===== config.mk =====
export PLATFORM = ihp-sg13g2
export DESIGN_NAME = scan_pattern_engine
export DESIGN_NICKNAME = d
export VERILOG_FILES = /design/src/rtl/scan_pkg.sv /design/src/rtl/scan_fail_log.sv /design/src/rtl/scan_pattern_engine.sv
export SDC_FILE = /design/constraint.sdc
export NUM_CORES = 1
export LEC_CHECK = 0
export BUFFER_PORTS_ARGS = -buffer_cell sg13g2_buf_2
export CAP_MARGIN = 15
export CORE_UTILIZATION = 47
export CTS_CLUSTER_DIAMETER = 120
export CTS_CLUSTER_SIZE = 4
export DETAILED_ROUTE_END_ITERATION = 16
export GPL_ROUTABILITY_DRIVEN = 0
export GPL_TIMING_DRIVEN = 1
export MAX_ROUTING_LAYER = Metal4
export PLACE_DENSITY = 0.76
export RECOVER_POWER = 25
export SLEW_MARGIN = 30
export SYNTH_ARGS = -nofsm -noshare
export SYNTH_HDL_FRONTEND = slang
export SYNTH_SLANG_ARGS = --single-unit

===== constraint.sdc =====
create_clock -name sdram_clk -period 1.48 [get_ports sdram_clk]
set_input_delay 0.074 -clock sdram_clk [delete_from_list [all_inputs] [get_ports sdram_clk]]
set_output_delay 0.074 -clock sdram_clk [all_outputs]
set_load 0.02 [all_outputs]

===== src/rtl/scan_pkg.sv =====
// Shared types and helpers for the scan pattern engine.
package scan_pkg;

    typedef enum logic [2:0] {IDLE, SHIFT, CAPTURE, UNLOAD, DONE} state_t;

    // Width of a shift index that must hold 0..len-1.
    function automatic int idx_w(input int len);
        return (len < 2) ? 1 : $clog2(len);
    endfunction

endpackage


===== src/rtl/scan_fail_log.sv =====
// Failure bookkeeping: saturating failing-slice counter, sticky chain mask
// and the location of the first failure since the last clear.
module scan_fail_log #(
    parameter int NUM_CHAINS = 50,
    parameter int PAT_W      = 16,
    parameter int BIT_W      = 4,
    parameter int CNT_W      = 16
) (
    input  logic                  clk,
    input  logic                  rst_n,
    input  logic                  clear,
    input  logic [NUM_CHAINS-1:0] err,
    input  logic [PAT_W-1:0]      pat_idx,
    input  logic [BIT_W-1:0]      bit_idx,
    output logic [CNT_W-1:0]      fail_cnt,
    output logic [NUM_CHAINS-1:0] fail_chains,
    output logic [PAT_W-1:0]      first_fail_pat,
    output logic [BIT_W-1:0]      first_fail_bit
);

    always_ff @(posedge clk or negedge rst_n) begin
        if (!rst_n) begin
            fail_cnt       <= '0;
            fail_chains    <= '0;
            first_fail_pat <= '0;
            first_fail_bit <= '0;
        end else if (clear) begin
            fail_cnt       <= '0;
            fail_chains    <= '0;
            first_fail_pat <= '0;
            first_fail_bit <= '0;
        end else if (|err) begin
            if (fail_cnt != '1)
                fail_cnt <= fail_cnt + CNT_W'(1);
            fail_chains <= fail_chains | err;
            // A zero count means nothing has failed yet in this run.
            if (fail_cnt == '0) begin
                first_fail_pat <= pat_idx;
                first_fail_bit <= bit_idx;
            end
        end
    end

endmodule


===== src/rtl/scan_pattern_engine.sv =====
// Scan-test sequencer: streams pattern slices into parallel chains, runs the
// capture window between patterns and compares unloaded responses.
module scan_pattern_engine
    import scan_pkg::*;
#(
    parameter int NUM_CHAINS     = 50,
    parameter int CHAIN_LEN      = 16,
    parameter int CAPTURE_CYCLES = 1,
    parameter int PAT_W          = 16
) (
    input  logic                         sdram_clk,
    input  logic                         sdram_resetn,
    input  logic                         start,
    input  logic                         abort,
    input  logic [PAT_W-1:0]             num_patterns,
    output logic                         busy,
    output logic                         done,
    input  logic                         pat_valid,
    output logic                         pat_ready,
    input  logic [NUM_CHAINS-1:0]        pat_si,
    input  logic [NUM_CHAINS-1:0]        pat_exp,
    input  logic [NUM_CHAINS-1:0]        pat_mask,
    output logic                         test_se,
    output logic                         test_clk_en,
    output logic [NUM_CHAINS-1:0]        test_si,
    input  logic [NUM_CHAINS-1:0]        test_so,
    output logic [15:0]                  fail_cnt,
    output logic [NUM_CHAINS-1:0]        fail_chains,
    output logic [PAT_W-1:0]             first_fail_pat,
    output logic [$clog2(CHAIN_LEN)-1:0] first_fail_bit
);

    localparam int BIT_W = idx_w(CHAIN_LEN);
    localparam logic [BIT_W-1:0] LAST_BIT = BIT_W'(CHAIN_LEN - 1);
    localparam logic [1:0]       CAP_LAST = 2'(CAPTURE_CYCLES - 1);

    state_t                  state, next_state;
    logic [PAT_W-1:0]        pat_idx, num_lat, log_pat;
    logic [BIT_W-1:0]        bit_idx;
    logic [1:0]              cap_cnt;
    logic [NUM_CHAINS-1:0]   si_q, err;
    logic                    consume, compare, accept, clear, more;

    assign accept  = (state == IDLE) && start && !abort;
    assign clear   = accept && (num_patterns != '0);
    assign more    = ({1'b0, pat_idx} + (PAT_W+1)'(1)) < {1'b0, num_lat};
    assign busy    = (state == SHIFT) || (state == CAPTURE) || (state == UNLOAD);
    assign done    = (state == DONE);
    // Responses seen while shifting pattern N belong to pattern N-1.
    assign log_pat = pat_idx - PAT_W'(1);
    assign err     = compare ? ((test_so ^ pat_exp) & pat_mask) : '0;

    always_comb begin
        next_state  = state;
        test_se     = 1'b0;
        test_clk_en = 1'b0;
        pat_ready   = 1'b0;
        test_si     = si_q;
        case (state)
            IDLE: if (start) next_state = (num_patterns != '0) ? SHIFT : DONE;
            SHIFT: begin
                test_se     = 1'b1;
                pat_ready   = 1'b1;
                test_clk_en = pat_valid;
                if (pat_valid && bit_idx == LAST_BIT) next_state = CAPTURE;
            end
            CAPTURE: begin
                test_clk_en = 1'b1;
                if (cap_cnt == CAP_LAST) next_state = more ? SHIFT : UNLOAD;
            end
            UNLOAD: begin
                test_se     = 1'b1;
                pat_ready   = 1'b1;
                test_clk_en = pat_valid;
                test_si     = '0;
                if (pat_valid && bit_idx == LAST_BIT) next_state = DONE;
            end
            DONE:    next_state = IDLE;
            default: next_state = IDLE;
        endcase
        if (abort) begin
            next_state  = IDLE;
            test_se     = 1'b0;
            test_clk_en = 1'b0;
            pat_ready   = 1'b0;
        end
        consume = pat_valid && pat_ready;
        compare = consume && ((state == UNLOAD) || (pat_idx != '0));
        if (state == SHIFT && consume) test_si = pat_si;
    end

    always_ff @(posedge sdram_clk or negedge sdram_resetn) begin
        if (!sdram_resetn) begin
            state   <= IDLE;
            pat_idx <= '0;
            bit_idx <= '0;
            cap_cnt <= '0;
            num_lat <= '0;
            si_q    <= '0;
        end else begin
            state <= next_state;
            si_q  <= test_si;
            if (accept) begin
                pat_idx <= '0;
                bit_idx <= '0;
                cap_cnt <= '0;
                num_lat <= num_patterns;
            end
            if (consume)
                bit_idx <= (bit_idx == LAST_BIT) ? '0 : bit_idx + BIT_W'(1);
            if (state == CAPTURE && !abort) begin
                if (cap_cnt == CAP_LAST) begin
                    cap_cnt <= '0;
                    pat_idx <= pat_idx + PAT_W'(1);
                end else begin
                    cap_cnt <= cap_cnt + 2'd1;
                end
            end
        end
    end

    scan_fail_log #(
        .NUM_CHAINS (NUM_CHAINS),
        .PAT_W      (PAT_W),
        .BIT_W      (BIT_W),
        .CNT_W      (16)
    ) u_fail_log (
        .clk            (sdram_clk),
        .rst_n          (sdram_resetn),
        .clear          (clear),
        .err            (err),
        .pat_idx        (log_pat),
        .bit_idx        (bit_idx),
        .fail_cnt       (fail_cnt),
        .fail_chains    (fail_chains),
        .first_fail_pat (first_fail_pat),
        .first_fail_bit (first_fail_bit)
    );

endmodule

# Yosys cells after proc, flatten, opt, wreduce, memory -nomap -nowiden
# Cells that the tools add are included.
# word_totals
register_bits,177
in_bits,221
output_inout_bits,141
word_cells,92
# classes
addsub,6
magnitude_cmp,1
eq_ne,10
n_mux,35
bitwise_logic,3
n_reduce_logical,27
# op_table
cell,n
$mux 50,5
$mux 16,9
$and 50x50->50,1
$or 50x50->50,1
$reduce_or 50->1,1
$xor 50x50->50,1
$add 16x1->16 const B,2
$reduce_bool 16->1,2
$mux 4,6
$mux 3,6
$add 16x1->17 const B,1
$lt 17x16->1,1
$logic_not 16->1,1
$ne 16x16->1 const B,1
$sub 16x1->16 const B,1
$pmux 3 s4,1
$reduce_bool 2->1,5
$ne 3x2->1 const B,3
$logic_and 1x1->1,8
$mux 2,4
$eq 3x2->1 const B,2
$add 4x1->4 const B,1
$eq 4x4->1 const B,1
$reduce_and 2->1,2
12 further kinds,16

# Longest topological paths before layout
# Gate-level depths: netlist of run 1.
# logic_depth
depth_word,10
depth_mapped,11

# Cells and area by module
# Synthesis of run 1 repeated with hierarchy kept, for this count alone.
# hier_totals
hier_cells,1136
hier_area_um2,17602.7
# by_module_without_submodules
module,n_inst,cells_per_inst,area_per_inst_um2,seq_area_each_um2
scan_pattern_engine,1,761,10911.3,4458.0
scan_fail_log,1,375,6691.4,4213.0

# Worst setup path after synthesis of run 1
# OpenSTA, ideal clock, no wires.
# synth_path
kind,register to register
start,register u_fail_log.fail_cnt[0]
end,register u_fail_log.fail_cnt[13]
setup_ns,0.122
arrival_time_ns,1.555
required_ns,1.358
setup_slack_ns,-0.197
path_stages_with_launch,12
period_less_slack_ns,1.677
cell_sequence,dfrbpq_1 -> and4_1 -> buf_8 -> and3_2 -> and3_2 -> buf_8 -> and4_1 -> a221oi_1 -> buf_8 -> buf_16 -> nand3_1 -> mux2_1
# synth_between
elab_chain_len,4
# synth_rtl
item,line_no,text
from (decl),scan_fail_log.sv:15,"output logic [CNT_W-1:0] fail_cnt,"
from (signal assigned),scan_fail_log.sv:34,fail_cnt <= fail_cnt + CNT_W'(1);
$add 16x1->16,scan_fail_log.sv:34,
$mux 16,scan_fail_log.sv:33,if (fail_cnt != '1)
$mux 16,scan_fail_log.sv:32,end else if (|err) begin
$mux 16,scan_fail_log.sv:27,end else if (clear) begin
# Parallel ways exist; a longest one is shown, timed or not. The select of a mux whose other input is x is not followed.
# A chain may end at the register's enable or synchronous reset.

# Final worst setup path of run 1
# layout_path
start,input port pat_exp[27]
end,register u_fail_log.fail_cnt[10]
# layout_between
elab_chain_len,6
# layout_rtl
item,line_no,text
from (decl),scan_pattern_engine.sv:21,"input logic [NUM_CHAINS-1:0] pat_exp,"
$xor 50x50->50,scan_pattern_engine.sv:51,assign err = compare ? ((test_so ^ pat_exp) & pat_mask) : '0;
$and 50x50->50,scan_pattern_engine.sv:51,
$mux 50,scan_pattern_engine.sv:51,
$reduce_or 50->1,scan_fail_log.sv:32,
$reduce_bool 2->1 (no source line),--,
$reduce_and 2->1 (no source line),--,
# Every way passes these cells.

==> flow_results.xml, run 1 <==
<?xml version="1.0" encoding="UTF-8"?>
<metrics>
  <group name="routing">
    <metric name="drt_iter0_drc" unit="">1799</metric>
    <metric name="detailroute.via_count" unit="">12900</metric>
    <metric name="remaining_drc_errors" unit="">0</metric>
    <metric name="metal4WireLength" unit="microns">11200</metric>
    <metric name="metal2_length" unit="microns">34600</metric>
    <metric name="drt_pass1_iterations" unit="">5</metric>
    <metric name="antenna_left" unit="">0</metric>
    <metric name="dr_wl_metal3" unit="microns">29000</metric>
    <metric name="route.final.wire_length" unit="microns">74800</metric>
    <metric name="average_wire_length_per_cell_after_detail_routing" unit="microns">39.4</metric>
    <metric name="route.detailed.vias_per_inst" unit="">6.78</metric>
  </group>
  <group name="critical_path">
    <metric name="r2r-start" unit="">state[2]</metric>
    <metric name="timing_worst_setup_path_type" unit="">in -&gt; reg</metric>
    <metric name="worst-endpoint-arrival" unit="ns">2.20</metric>
    <metric name="worst-path-max-fanout" unit="">7</metric>
    <metric name="critical_path.startpoint" unit="">pat_exp[27]</metric>
    <metric name="r2r_cells" unit="">10</metric>
    <metric name="setup.worst_path.end_class" unit="">register</metric>
    <metric name="timing.rr.end" unit="">u_fail_log.fail_cnt[10]</metric>
    <metric name="reg2reg_slack" unit="ns">-0.28</metric>
    <metric name="crit_end" unit="">u_fail_log.fail_cnt[10]</metric>
    <metric name="worstPathRequired" unit="ns">1.74</metric>
    <metric name="worstSetupStartpointType" unit="">primary input</metric>
  </group>
  <group name="power">
    <metric name="leakagePower" unit="nW">819</metric>
    <metric name="vdd_ir_drop_max" unit="V">0.0130</metric>
    <metric name="power_density" unit="mW/mm^2">810</metric>
  </group>
  <group name="clock_network">
    <metric name="cts.reportedPaths.clkPinSlew" unit="ns">0.03</metric>
    <metric name="cts_tree" unit="">built</metric>
    <metric name="clk_latency" unit="ns">0.39</metric>
    <metric name="number_of_buffers_on_the_longest_clock_path" unit="">3</metric>
    <metric name="clock_tree.root_cell" unit="">sg13g2_buf_8</metric>
    <metric name="h-tree-depth" unit="">5</metric>
    <metric name="clkSinkCount" unit="">177</metric>
    <metric name="clock_buffers_created_by_tritoncts" unit="">49</metric>
  </group>
  <group name="synthesis">
    <metric name="ys_seq_area_frac" unit="">0.498</metric>
    <metric name="synth.top_cells.by_count" unit="">sg13g2_dfrbpq_1, sg13g2_nand2_1, sg13g2_a21oi_1, sg13g2_nand3_1, sg13g2_inv_1</metric>
    <metric name="post_synth_main_area_contributors" unit="">sg13g2_dfrbpq_1, sg13g2_a21oi_1, sg13g2_mux2_1</metric>
    <metric name="ys.warnings.count" unit="">1</metric>
    <metric name="mappedNetlistNets" unit="">1287</metric>
    <metric name="synth_top_area_frac" unit="">0.498</metric>
    <metric name="synth-seq-cells" unit="">177</metric>
    <metric name="synth_top_cell_by_area" unit="">sg13g2_dfrbpq_1</metric>
    <metric name="area_fraction_in_compound_gates_after_synthesis" unit="">0.126</metric>
    <metric name="portion_of_netlist_area_occupied_by_mux_cells" unit="">0.0573</metric>
    <metric name="syn-instance-count" unit="">1066</metric>
    <metric name="syn_area_per_cell" unit="sq um">16.3</metric>
    <metric name="synthMostInstantiatedCell" unit="">sg13g2_dfrbpq_1</metric>
    <metric name="post_synth_xor_area_fraction" unit="">0.0484</metric>
    <metric name="synthesis.area" unit="sq mm">0.0174</metric>
    <metric name="post_synth_and_or_nand_nor_area_fraction" unit="">0.197</metric>
    <metric name="yosys_most_used_dff" unit="">sg13g2_dfrbpq_1</metric>
    <metric name="synth_cell_type_count" unit="">34</metric>
    <metric name="synth_comb_area_leader" unit="">simple AND/OR/NAND/NOR gates</metric>
  </group>
  <group name="die">
    <metric name="floorplan.initialDensity" unit="">0.480</metric>
    <metric name="coreArea" unit="sq mm">0.0363</metric>
    <metric name="dieHeight" unit="microns">227</metric>
    <metric name="chipWidth" unit="microns">227</metric>
    <metric name="boundary_pin_count" unit="">362</metric>
    <metric name="number_of_rows_created_at_floorplan" unit="">50</metric>
    <metric name="die_area" unit="sq mm">0.0517</metric>
    <metric name="floorplan.tapcells" unit="">0</metric>
  </group>
  <group name="sta">
    <metric name="worst_tran_pin_value" unit="ns">0.366</metric>
    <metric name="max_fanout_violation_count" unit="">1</metric>
    <metric name="finalHoldViolCount" unit="">0</metric>
    <metric name="fin_worst_skew" unit="ns">0.0218</metric>
    <metric name="final_setup_violation_count" unit="">111</metric>
    <metric name="max-slew-margin-rel" unit="">0.854</metric>
    <metric name="maxSlewViolCount" unit="">0</metric>
    <metric name="timing.fmax" unit="MHz">516</metric>
    <metric name="rsz0062_at_grt" unit="">yes</metric>
    <metric name="fin_crit_sh" unit="">1.31</metric>
    <metric name="fin_crit" unit="ns">1.94</metric>
    <metric name="fin_ws" unit="ns">-0.458</metric>
  </group>
  <group name="global_routing">
    <metric name="grt_antenna_before_repair" unit="">0</metric>
    <metric name="grt_start_max_net_pins" unit="">17</metric>
    <metric name="grt_pass1_vias" unit="">11300</metric>
    <metric name="track_usage" unit="">0.207</metric>
    <metric name="overflow" unit="">0</metric>
    <metric name="grt_pass1_wl" unit="microns">88100</metric>
  </group>
  <group name="layout">
    <metric name="areaGrowthSynthToFinish" unit="%">68.2</metric>
    <metric name="final_layout_size_suffix_gt1_frac" unit="">0.348</metric>
    <metric name="finish.net_count" unit="">2106</metric>
    <metric name="finalCoreUtilization" unit="">0.807</metric>
    <metric name="antenna_cells_inserted" unit="">0</metric>
    <metric name="final_cell_area" unit="sq mm">0.0293</metric>
  </group>
  <group name="place">
    <metric name="io_buffer_count" unit="">361</metric>
    <metric name="place_area" unit="sq mm">0.0215</metric>
    <metric name="place_ws" unit="ns">-0.145</metric>
    <metric name="place.detailed.hpwl" unit="microns">36900</metric>
  </group>
  <group name="status">
    <metric name="outcome" unit="">finished, violations left</metric>
    <metric name="violations" unit="">fanout limit, setup timing</metric>
  </group>
  <group name="job">
    <metric name="max_cap_violations" unit="">0</metric>
  </group>
  <group name="hold_path">
    <metric name="whs_path_depth" unit="">4</metric>
    <metric name="min_delay_worst_type" unit="">in -&gt; reg</metric>
  </group>
</metrics>
[registers in the layout, indices dropped and copies added, names as in the netlist]
name	cells
bit_idx	4
si_q	50
u_fail_log.fail_cnt	16
pat_idx	16
state	3
num_lat	16
cap_cnt	2
u_fail_log.first_fail_pat	16
u_fail_log.fail_chains	50
u_fail_log.first_fail_bit	4
[timing repair]
action,in CTS,in global routing
endpoints found under the setup margin,79,144
endpoints found under the hold margin,117,2
gates cloned,0,0
gates resized for setup,89,228
pin swaps,18,201
setup buffers,31,83
hold buffers,187,2
[cells by family (layout without fill, tap and decap cells)]
logic type                after synthesis  in the layout
muxes                                  55             55
AOI/OAI and AO/OA                     228            228
DFF                                   177            177
xor gates and xnor gates               58             58
and+or+nand+nor                       390            390
buffers and inverters                 158            990
[cell type report]
cell class                      instances  area [sq um]
Inverter                               76           415
Clock inverter                         15          81.6
Fill cell                            1082          7000
Sequential cell                       177          8690
Clock buffer                           49          1500
Multi-Input combinational cell        731          8150
Timing Repair Buffer                  850         10400
[how the worst min path moves through the flow]
stage | from | to
global placement | pat_si[38] | si_q[38]
finish | pat_exp[11] | u_fail_log.fail_chains[11]
floorplan | sdram_resetn | bit_idx[0]
detailed placement | pat_mask[18] | u_fail_log.fail_chains[18]
CTS | test_so[22] | u_fail_log.fail_chains[22]
global route | pat_exp[11] | u_fail_log.fail_chains[11]
[power by group]
group          total (mW)  switching [mW]  internal [mW]
sequential           9.58           0.821           8.76
combinational        9.11            4.64           4.46
clock                5.05            1.80           3.24
[worst max-delay path, stage by stage]
cell and delay [ns]:
sg13g2_dlygate4sd3_1 0.41, sg13g2_xor2_1 0.21, sg13g2_a22oi_1 0.17, sg13g2_nand4_1 0.10
sg13g2_nor4_2 0.07, sg13g2_buf_2 0.11, sg13g2_a221oi_1 0.35, sg13g2_buf_4 0.23
sg13g2_buf_1 0.10, sg13g2_nand3_1 0.18, sg13g2_mux2_1 0.19
[cells in the final DEF, fill, tap and decap left out, drive strengths merged, types with 4 or more instances in the layout]
cell type    count
a21o             7
a21oi          136
a221oi           4
a22oi           32
and2            16
and3             5
and4             4
buf            710
dfrbpq         177
dlygate4sd3    187
inv             91
mux2            55
nand2          138
nand2b          15
nand3           81
nand4           19
nor2            49
nor2b           18
nor3            12
nor4            18
o21ai           49
or3              8
xnor2            4
xor2            54
[routing by layer]
layer / track usage / part of all wire / vias up
Metal3: 0.211 / 0.39 / 1310
Metal5: - / 0 / -
Metal4: 0.0264 / 0.15 / 0
Metal1: - / - / 5433
Metal2: 0.383 / 0.46 / 6118
[per-stage QoR]
step,TNS (ns),hold slack [ns],instances,total power [mW]
6_report,-12.16,0.0192,1898,23.7
5_1_grt,-20.41,0.0143,1898,24.4
4_1_cts,-0.0258,0.000935,1820,20.9
3_5_place_dp,-2.39,0.267,1538,15.1
3_3_place_gp,-2.78,0.262,1538,15.0
2_1_floorplan,-1.35,0.171,1066,12.6
Note: power is estimated with default switching activity, not from simulation.
==> run 2: changes to the inputs <==
Settings changed: CORE_ASPECT_RATIO from default to 0.8.
==> flow_results.xml, run 2 (synthesized netlist as in run 1, its figures left out) <==
<?xml version="1.0" encoding="UTF-8"?>
<metrics>
  <group name="clock_network">
    <metric name="h-tree-depth" unit="">5</metric>
    <metric name="cts.reportedPaths.clkPinSlew" unit="ns">0.03</metric>
    <metric name="clock_buffers_created_by_tritoncts" unit="">49</metric>
    <metric name="cts_tree" unit="">built</metric>
    <metric name="clkSinkCount" unit="">177</metric>
    <metric name="clock_tree.root_cell" unit="">sg13g2_buf_8</metric>
    <metric name="clk_latency" unit="ns">0.38</metric>
    <metric name="number_of_buffers_on_the_longest_clock_path" unit="">3</metric>
  </group>
  <group name="global_routing">
    <metric name="grt_pass1_wl" unit="microns">82400</metric>
    <metric name="overflow" unit="">0</metric>
    <metric name="track_usage" unit="">0.191</metric>
    <metric name="grt_antenna_before_repair" unit="">0</metric>
    <metric name="grt_pass1_vias" unit="">10900</metric>
    <metric name="grt_start_max_net_pins" unit="">17</metric>
  </group>
  <group name="critical_path">
    <metric name="worstSetupStartpointType" unit="">primary input</metric>
    <metric name="setup.worst_path.end_class" unit="">register</metric>
    <metric name="worstPathRequired" unit="ns">1.74</metric>
    <metric name="timing_worst_setup_path_type" unit="">in -&gt; reg</metric>
    <metric name="timing.rr.end" unit="">si_q[42]</metric>
    <metric name="worst-endpoint-arrival" unit="ns">1.91</metric>
    <metric name="r2r_cells" unit="">15</metric>
    <metric name="r2r-start" unit="">state[2]</metric>
    <metric name="worst-path-max-fanout" unit="">5</metric>
    <metric name="reg2reg_slack" unit="ns">-0.12</metric>
  </group>
  <group name="routing">
    <metric name="route.detailed.vias_per_inst" unit="">6.44</metric>
    <metric name="average_wire_length_per_cell_after_detail_routing" unit="microns">34.8</metric>
    <metric name="drt_iter0_drc" unit="">1161</metric>
    <metric name="detailroute.via_count" unit="">12000</metric>
    <metric name="remaining_drc_errors" unit="">0</metric>
    <metric name="drt_pass1_iterations" unit="">5</metric>
    <metric name="metal2_length" unit="microns">32700</metric>
    <metric name="route.final.wire_length" unit="microns">65000</metric>
    <metric name="metal4WireLength" unit="microns">7950</metric>
    <metric name="dr_wl_metal3" unit="microns">24400</metric>
    <metric name="antenna_left" unit="">0</metric>
  </group>
  <group name="place">
    <metric name="place.detailed.hpwl" unit="microns">38100</metric>
    <metric name="io_buffer_count" unit="">361</metric>
    <metric name="place_area" unit="sq mm">0.0218</metric>
  </group>
  <group name="sta">
    <metric name="rsz0062_at_grt" unit="">yes</metric>
    <metric name="final_setup_violation_count" unit="">79</metric>
    <metric name="fin_worst_skew" unit="ns">0.0148</metric>
    <metric name="max_fanout_violation_count" unit="">1</metric>
    <metric name="timing.fmax" unit="MHz">609</metric>
    <metric name="maxSlewViolCount" unit="">0</metric>
    <metric name="worst_tran_pin_value" unit="ns">0.293</metric>
    <metric name="fin_ws" unit="ns">-0.163</metric>
    <metric name="final.setup.tns" unit="ns">-4.57</metric>
    <metric name="fin_crit_sh" unit="">1.11</metric>
    <metric name="max-slew-margin-rel" unit="">0.883</metric>
    <metric name="finalHoldViolCount" unit="">0</metric>
    <metric name="fin_crit" unit="ns">1.64</metric>
  </group>
  <group name="layout">
    <metric name="leading_cell_type_in_the_layout_fill_and_taps_excluded" unit="">sg13g2_buf_2</metric>
    <metric name="finish.net_count" unit="">2078</metric>
    <metric name="n_fill_cell" unit="">1282</metric>
    <metric name="final_layout_size_suffix_gt1_frac" unit="">0.329</metric>
    <metric name="final_cell_area" unit="sq mm">0.0281</metric>
    <metric name="areaGrowthSynthToFinish" unit="%">61.2</metric>
    <metric name="antenna_cells_inserted" unit="">0</metric>
    <metric name="highest_count_cells_in_the_layout_ignoring_fill_and_taps" unit="">sg13g2_buf_2, sg13g2_buf_1, sg13g2_dfrbpq_1, sg13g2_dlygate4sd3_1, sg13g2_buf_8</metric>
    <metric name="largestRegisters" unit="">si_q (50), u_fail_log.fail_chains (50)</metric>
    <metric name="finalCoreUtilization" unit="">0.769</metric>
  </group>
  <group name="die">
    <metric name="dieHeight" unit="microns">207</metric>
    <metric name="number_of_rows_created_at_floorplan" unit="">45</metric>
    <metric name="chipWidth" unit="microns">250</metric>
    <metric name="floorplan.initialDensity" unit="">0.477</metric>
    <metric name="floorplan.tapcells" unit="">0</metric>
    <metric name="die_area" unit="sq mm">0.0518</metric>
    <metric name="coreArea" unit="sq mm">0.0365</metric>
    <metric name="boundary_pin_count" unit="">362</metric>
  </group>
  <group name="power">
    <metric name="vdd_ir_drop_max" unit="V">0.0213</metric>
    <metric name="leakagePower" unit="nW">854</metric>
    <metric name="overall_power" unit="mW">22.6</metric>
    <metric name="power_density" unit="mW/mm^2">806</metric>
  </group>
  <group name="job">
    <metric name="max_cap_violations" unit="">0</metric>
  </group>
  <group name="hold_path">
    <metric name="whs_path_depth" unit="">5</metric>
    <metric name="hold_path_startpoint" unit="">pat_exp[43]</metric>
    <metric name="hold_end" unit="">u_fail_log.fail_chains[43]</metric>
    <metric name="min_delay_worst_type" unit="">in -&gt; reg</metric>
  </group>
  <group name="status">
    <metric name="outcome" unit="">finished, violations left</metric>
    <metric name="violations" unit="">fanout limit, setup timing</metric>
  </group>
</metrics>
-- run 2: cell types whose count changed in the layout (fill, tap and decap cells not counted), moves of 12 or more --
cell and delta:
sg13g2_buf_16 -12, sg13g2_buf_2 +15, sg13g2_nand2_1 +16, sg13g2_a21oi_1 +24, sg13g2_nand2_2 -16, sg13g2_dlygate4sd3_1 -28, sg13g2_a21oi_2 -24
-- run 2: what timing repair did --
| action | 4_1_cts | 5_1_grt |
|---|---|---|
| gates cloned | 0 | 0 |
| pin swaps | 30 | 67 |
| hold buffers | 157 | 2 |
| setup buffers | 22 | 67 |
| hold endpoints to repair | 117 | 2 |
| setup endpoints to repair | 78 | 139 |
| gates resized for setup | 71 | 149 |
-- run 2: final cells by class --
cell class / count / area, sq um / area share
sequential: 177 / 8690 / 0.309
clock buffer: 49 / 1500 / 0.0536
clock inverter: 15 / 81.6 / 0.00291
multi-input combinational: 731 / 7950 / 0.283
timing repair buffer: 822 / 9440 / 0.336
inverter: 76 / 417 / 0.0149
-- run 2: metrics by stage --
stage / hold slack [ns] / setup slack, ns / cells
after floorplan: 0.171 / -0.140 / 1066
after CTS: 0.00141 / -0.0307 / 1806
after global placement: 0.260 / -0.204 / 1563
after global routing: 0.0186 / -0.201 / 1870
final: 0.0513 / -0.163 / 1870
after detailed placement: 0.264 / -0.185 / 1563
-- run 2: worst max-delay path, cell delays in order --
cell                  delay, ns
sg13g2_dlygate4sd3_1       0.36
sg13g2_buf_2               0.10
sg13g2_xor2_1              0.18
sg13g2_a22oi_1             0.14
sg13g2_nand4_1             0.10
sg13g2_nor3_2              0.06
sg13g2_buf_2               0.09
sg13g2_a221oi_1            0.17
sg13g2_buf_4               0.16
sg13g2_buf_2               0.10
sg13g2_nand4_1             0.18
sg13g2_mux2_1              0.17
-- run 2: where the power goes --
part / total, mW / switching (mW) / internal (mW)
combinational: 8.24 / 4.24 / 4.00
sequential: 9.44 / 0.690 / 8.75
clock: 4.94 / 1.70 / 3.24
total: 22.6 / 6.63 / 16.0
-- run 2: metal layers --
metal	global-route usage	vias to the layer above	part of all wire
Metal1	-	5378	-
Metal2	0.363	5709	0.50
Metal3	0.192	956	0.38
Metal4	0.0196	0	0.12
Metal5	-	-	0
-- run 2: worst max path at each step --
| stage | cells after the start | to | start | slack, ns |
|---|---|---|---|---|
| floorplan | 11 | u_fail_log.fail_cnt[13] | u_fail_log.fail_cnt[3] | -0.14 |
| global placement | 10 | u_fail_log.first_fail_bit[2] | test_so[37] | -0.20 |
| detailed placement | 10 | u_fail_log.first_fail_pat[11] | test_so[37] | -0.19 |
| CTS | 9 | u_fail_log.first_fail_pat[6] | pat_idx[0] | -0.03 |
| global route | 10 | test_si[40] | state[2] | -0.20 |
| finish | 12 | u_fail_log.fail_cnt[12] | pat_exp[3] | -0.16 |
==> run 3: changes to the inputs <==
Settings changed: GPL_TIMING_DRIVEN 1 to 0.
==> flow_results.xml, run 3 (synthesized netlist as in run 1, its figures left out) <==
<?xml version="1.0" encoding="UTF-8"?>
<metrics>
  <group name="layout">
    <metric name="leading_cell_type_in_the_layout_fill_and_taps_excluded" unit="">sg13g2_buf_2</metric>
    <metric name="final_layout_size_suffix_gt1_frac" unit="">0.364</metric>
    <metric name="largestRegisters" unit="">si_q (50), u_fail_log.fail_chains (50)</metric>
    <metric name="final_cell_area" unit="sq mm">0.0295</metric>
    <metric name="areaGrowthSynthToFinish" unit="%">69.5</metric>
    <metric name="highest_count_cells_in_the_layout_ignoring_fill_and_taps" unit="">sg13g2_buf_2, sg13g2_buf_1, sg13g2_dfrbpq_1, sg13g2_dlygate4sd3_1, sg13g2_buf_8</metric>
    <metric name="finalCoreUtilization" unit="">0.809</metric>
    <metric name="antenna_cells_inserted" unit="">0</metric>
    <metric name="finish.net_count" unit="">2111</metric>
  </group>
  <group name="routing">
    <metric name="highest_routing_layer_actually_used" unit="">Metal4</metric>
    <metric name="route.detailed.vias_per_inst" unit="">6.52</metric>
    <metric name="drt_pass1_iterations" unit="">5</metric>
    <metric name="metal2_length" unit="microns">34500</metric>
    <metric name="drt_iter0_drc" unit="">1046</metric>
    <metric name="remaining_drc_errors" unit="">0</metric>
    <metric name="route.final.wire_length" unit="microns">69700</metric>
    <metric name="metal4WireLength" unit="microns">9510</metric>
    <metric name="dr_wl_metal3" unit="microns">25700</metric>
    <metric name="antenna_left" unit="">0</metric>
    <metric name="detailroute.via_count" unit="">12400</metric>
    <metric name="average_wire_length_per_cell_after_detail_routing" unit="microns">36.6</metric>
  </group>
  <group name="critical_path">
    <metric name="timing.rr.end" unit="">u_fail_log.fail_chains[16]</metric>
    <metric name="worst-endpoint-arrival" unit="ns">1.91</metric>
    <metric name="reg2reg_slack" unit="ns">-0.18</metric>
    <metric name="r2r_cells" unit="">11</metric>
    <metric name="worstPathRequired" unit="ns">1.73</metric>
    <metric name="r2r-start" unit="">pat_idx[3]</metric>
    <metric name="timing_worst_setup_path_type" unit="">reg -&gt; reg</metric>
    <metric name="worstSetupStartpointType" unit="">register</metric>
    <metric name="setup.worst_path.end_class" unit="">register</metric>
    <metric name="worst-path-max-fanout" unit="">8</metric>
  </group>
  <group name="place">
    <metric name="place_area" unit="sq mm">0.0213</metric>
    <metric name="place_ws" unit="ns">-0.658</metric>
    <metric name="io_buffer_count" unit="">361</metric>
    <metric name="place.detailed.hpwl" unit="microns">40000</metric>
  </group>
  <group name="hold_path">
    <metric name="hold_path_startpoint" unit="">pat_exp[48]</metric>
    <metric name="min_delay_worst_type" unit="">in -&gt; reg</metric>
    <metric name="hold_end" unit="">u_fail_log.fail_chains[48]</metric>
    <metric name="whs_path_depth" unit="">4</metric>
  </group>
  <group name="global_routing">
    <metric name="track_usage" unit="">0.233</metric>
    <metric name="overflow" unit="">0</metric>
    <metric name="grt_pass1_vias" unit="">11900</metric>
    <metric name="grt_antenna_before_repair" unit="">0</metric>
    <metric name="grt_start_max_net_pins" unit="">17</metric>
    <metric name="grt_pass1_wl" unit="microns">98000</metric>
  </group>
  <group name="sta">
    <metric name="fin_ws" unit="ns">-0.182</metric>
    <metric name="max_fanout_violation_count" unit="">1</metric>
    <metric name="hold_ws" unit="ns">0.0422</metric>
    <metric name="fin_crit_sh" unit="">1.12</metric>
    <metric name="fin_worst_skew" unit="ns">0.0129</metric>
    <metric name="final.setup.tns" unit="ns">-18.05</metric>
    <metric name="rsz0062_at_grt" unit="">yes</metric>
    <metric name="final_setup_violation_count" unit="">147</metric>
    <metric name="worst_tran_pin_value" unit="ns">0.328</metric>
    <metric name="finalHoldViolCount" unit="">0</metric>
    <metric name="maxSlewViolCount" unit="">0</metric>
    <metric name="fin_crit" unit="ns">1.66</metric>
    <metric name="timing.fmax" unit="MHz">602</metric>
    <metric name="max-slew-margin-rel" unit="">0.869</metric>
  </group>
  <group name="die">
    <metric name="number_of_rows_created_at_floorplan" unit="">45</metric>
    <metric name="dieHeight" unit="microns">207</metric>
    <metric name="coreArea" unit="sq mm">0.0365</metric>
    <metric name="die_area" unit="sq mm">0.0518</metric>
    <metric name="floorplan.initialDensity" unit="">0.477</metric>
    <metric name="chipWidth" unit="microns">250</metric>
    <metric name="floorplan.tapcells" unit="">0</metric>
    <metric name="boundary_pin_count" unit="">362</metric>
  </group>
  <group name="clock_network">
    <metric name="clock_tree.root_cell" unit="">sg13g2_buf_8</metric>
    <metric name="clkSinkCount" unit="">177</metric>
    <metric name="number_of_buffers_on_the_longest_clock_path" unit="">3</metric>
    <metric name="clock_buffers_created_by_tritoncts" unit="">49</metric>
    <metric name="clk_latency" unit="ns">0.38</metric>
    <metric name="cts_tree" unit="">built</metric>
    <metric name="h-tree-depth" unit="">5</metric>
    <metric name="cts.reportedPaths.clkPinSlew" unit="ns">0.03</metric>
  </group>
  <group name="power">
    <metric name="power.internal" unit="mW">16.7</metric>
    <metric name="proportion_of_total_power_due_to_net_switching" unit="">0.297</metric>
    <metric name="comb_power_share" unit="">0.394</metric>
    <metric name="power_density" unit="mW/mm^2">808</metric>
    <metric name="leakagePower" unit="nW">803</metric>
    <metric name="p_seq_frac" unit="">0.396</metric>
    <metric name="clock_network_fraction_of_total_power" unit="">0.209</metric>
    <metric name="netSwitchingPower" unit="mW">7.09</metric>
    <metric name="vdd_ir_drop_max" unit="V">0.0250</metric>
  </group>
  <group name="job">
    <metric name="max_cap_violations" unit="">0</metric>
  </group>
  <group name="status">
    <metric name="outcome" unit="">finished, violations left</metric>
    <metric name="violations" unit="">fanout limit, setup timing</metric>
  </group>
</metrics>
==> run 3: changes by cell type in the layout (fill, tap and decap cells not counted), sizes merged <==
cell	change
dlygate4sd3	-1
buf	+34
==> run 3: worst max path at each step <==
stage / endpoint / startpoint / depth (start not counted)
final: u_fail_log.fail_chains[16] / pat_idx[3] / 11
after CTS: u_fail_log.first_fail_pat[7] / pat_idx[3] / 10
after global placement: pat_idx[0] / sdram_resetn / 1
after detailed placement: u_fail_log.fail_cnt[2] / pat_idx[0] / 12
after global routing: u_fail_log.fail_cnt[14] / pat_idx[11] / 11
after floorplan: u_fail_log.fail_cnt[13] / u_fail_log.fail_cnt[3] / 11
==> run 3: through the flow <==
step | instances | total power [mW]
floorplan | 1066 | 12.6
global placement | 1427 | 14.9
detailed placement | 1513 | 15.2
CTS | 1870 | 22.7
global route | 1903 | 24.6
finish | 1903 | 23.8
==> run 3: power groups by stage <==
stage | Clock [mW] | Sequential [mW] | Combinational [mW]
after floorplan | 0 | 9.69 | 2.92
after global placement | 0 | 9.34 | 5.52
after detailed placement | 0 | 9.37 | 5.78
after CTS | 4.84 | 9.32 | 8.51
after global routing | 5.17 | 9.55 | 9.90
final | 4.99 | 9.45 | 9.40
==> run 3: final cells by class <==
cell class | instances | area [sq um]
flip-flops and latches | 177 | 8690
plain buffers | 65 | 1060
multi-input cells | 731 | 8130
fillers | 1207 | 6990
inverters | 76 | 415
clock inverters | 15 | 81.6
clock buffers | 49 | 1500
repair buffers | 790 | 9620
==> run 3: timing repair <==
action                                  4_1_cts  5_1_grt
setup buffers                               157       61
resized for setup                           326       73
hold endpoints to repair                    109        0
pin swaps                                   228       77
hold buffers                                158        0
endpoints found under the setup margin      201      171
==> run 3: critical path, stage by stage (launching register included) <==
cell and delay (ns):
sg13g2_dfrbpq_2 0.18, sg13g2_or4_1 0.24, sg13g2_nor4_2 0.23, sg13g2_nand4_1 0.14
sg13g2_buf_2 0.13, sg13g2_buf_1 0.08, sg13g2_and2_2 0.13, sg13g2_buf_8 0.11
sg13g2_buf_16 0.08, sg13g2_buf_16 0.07, sg13g2_nand3_1 0.07, sg13g2_a21oi_2 0.09
==> run 3: metal layers <==
| metal | GRT usage | vias to the layer above |
|---|---|---|
| Metal5 | - | - |
| Metal4 | 0.0478 | 0 |
| Metal3 | 0.222 | 1047 |
| Metal2 | 0.434 | 5912 |
| Metal1 | - | 5450 |
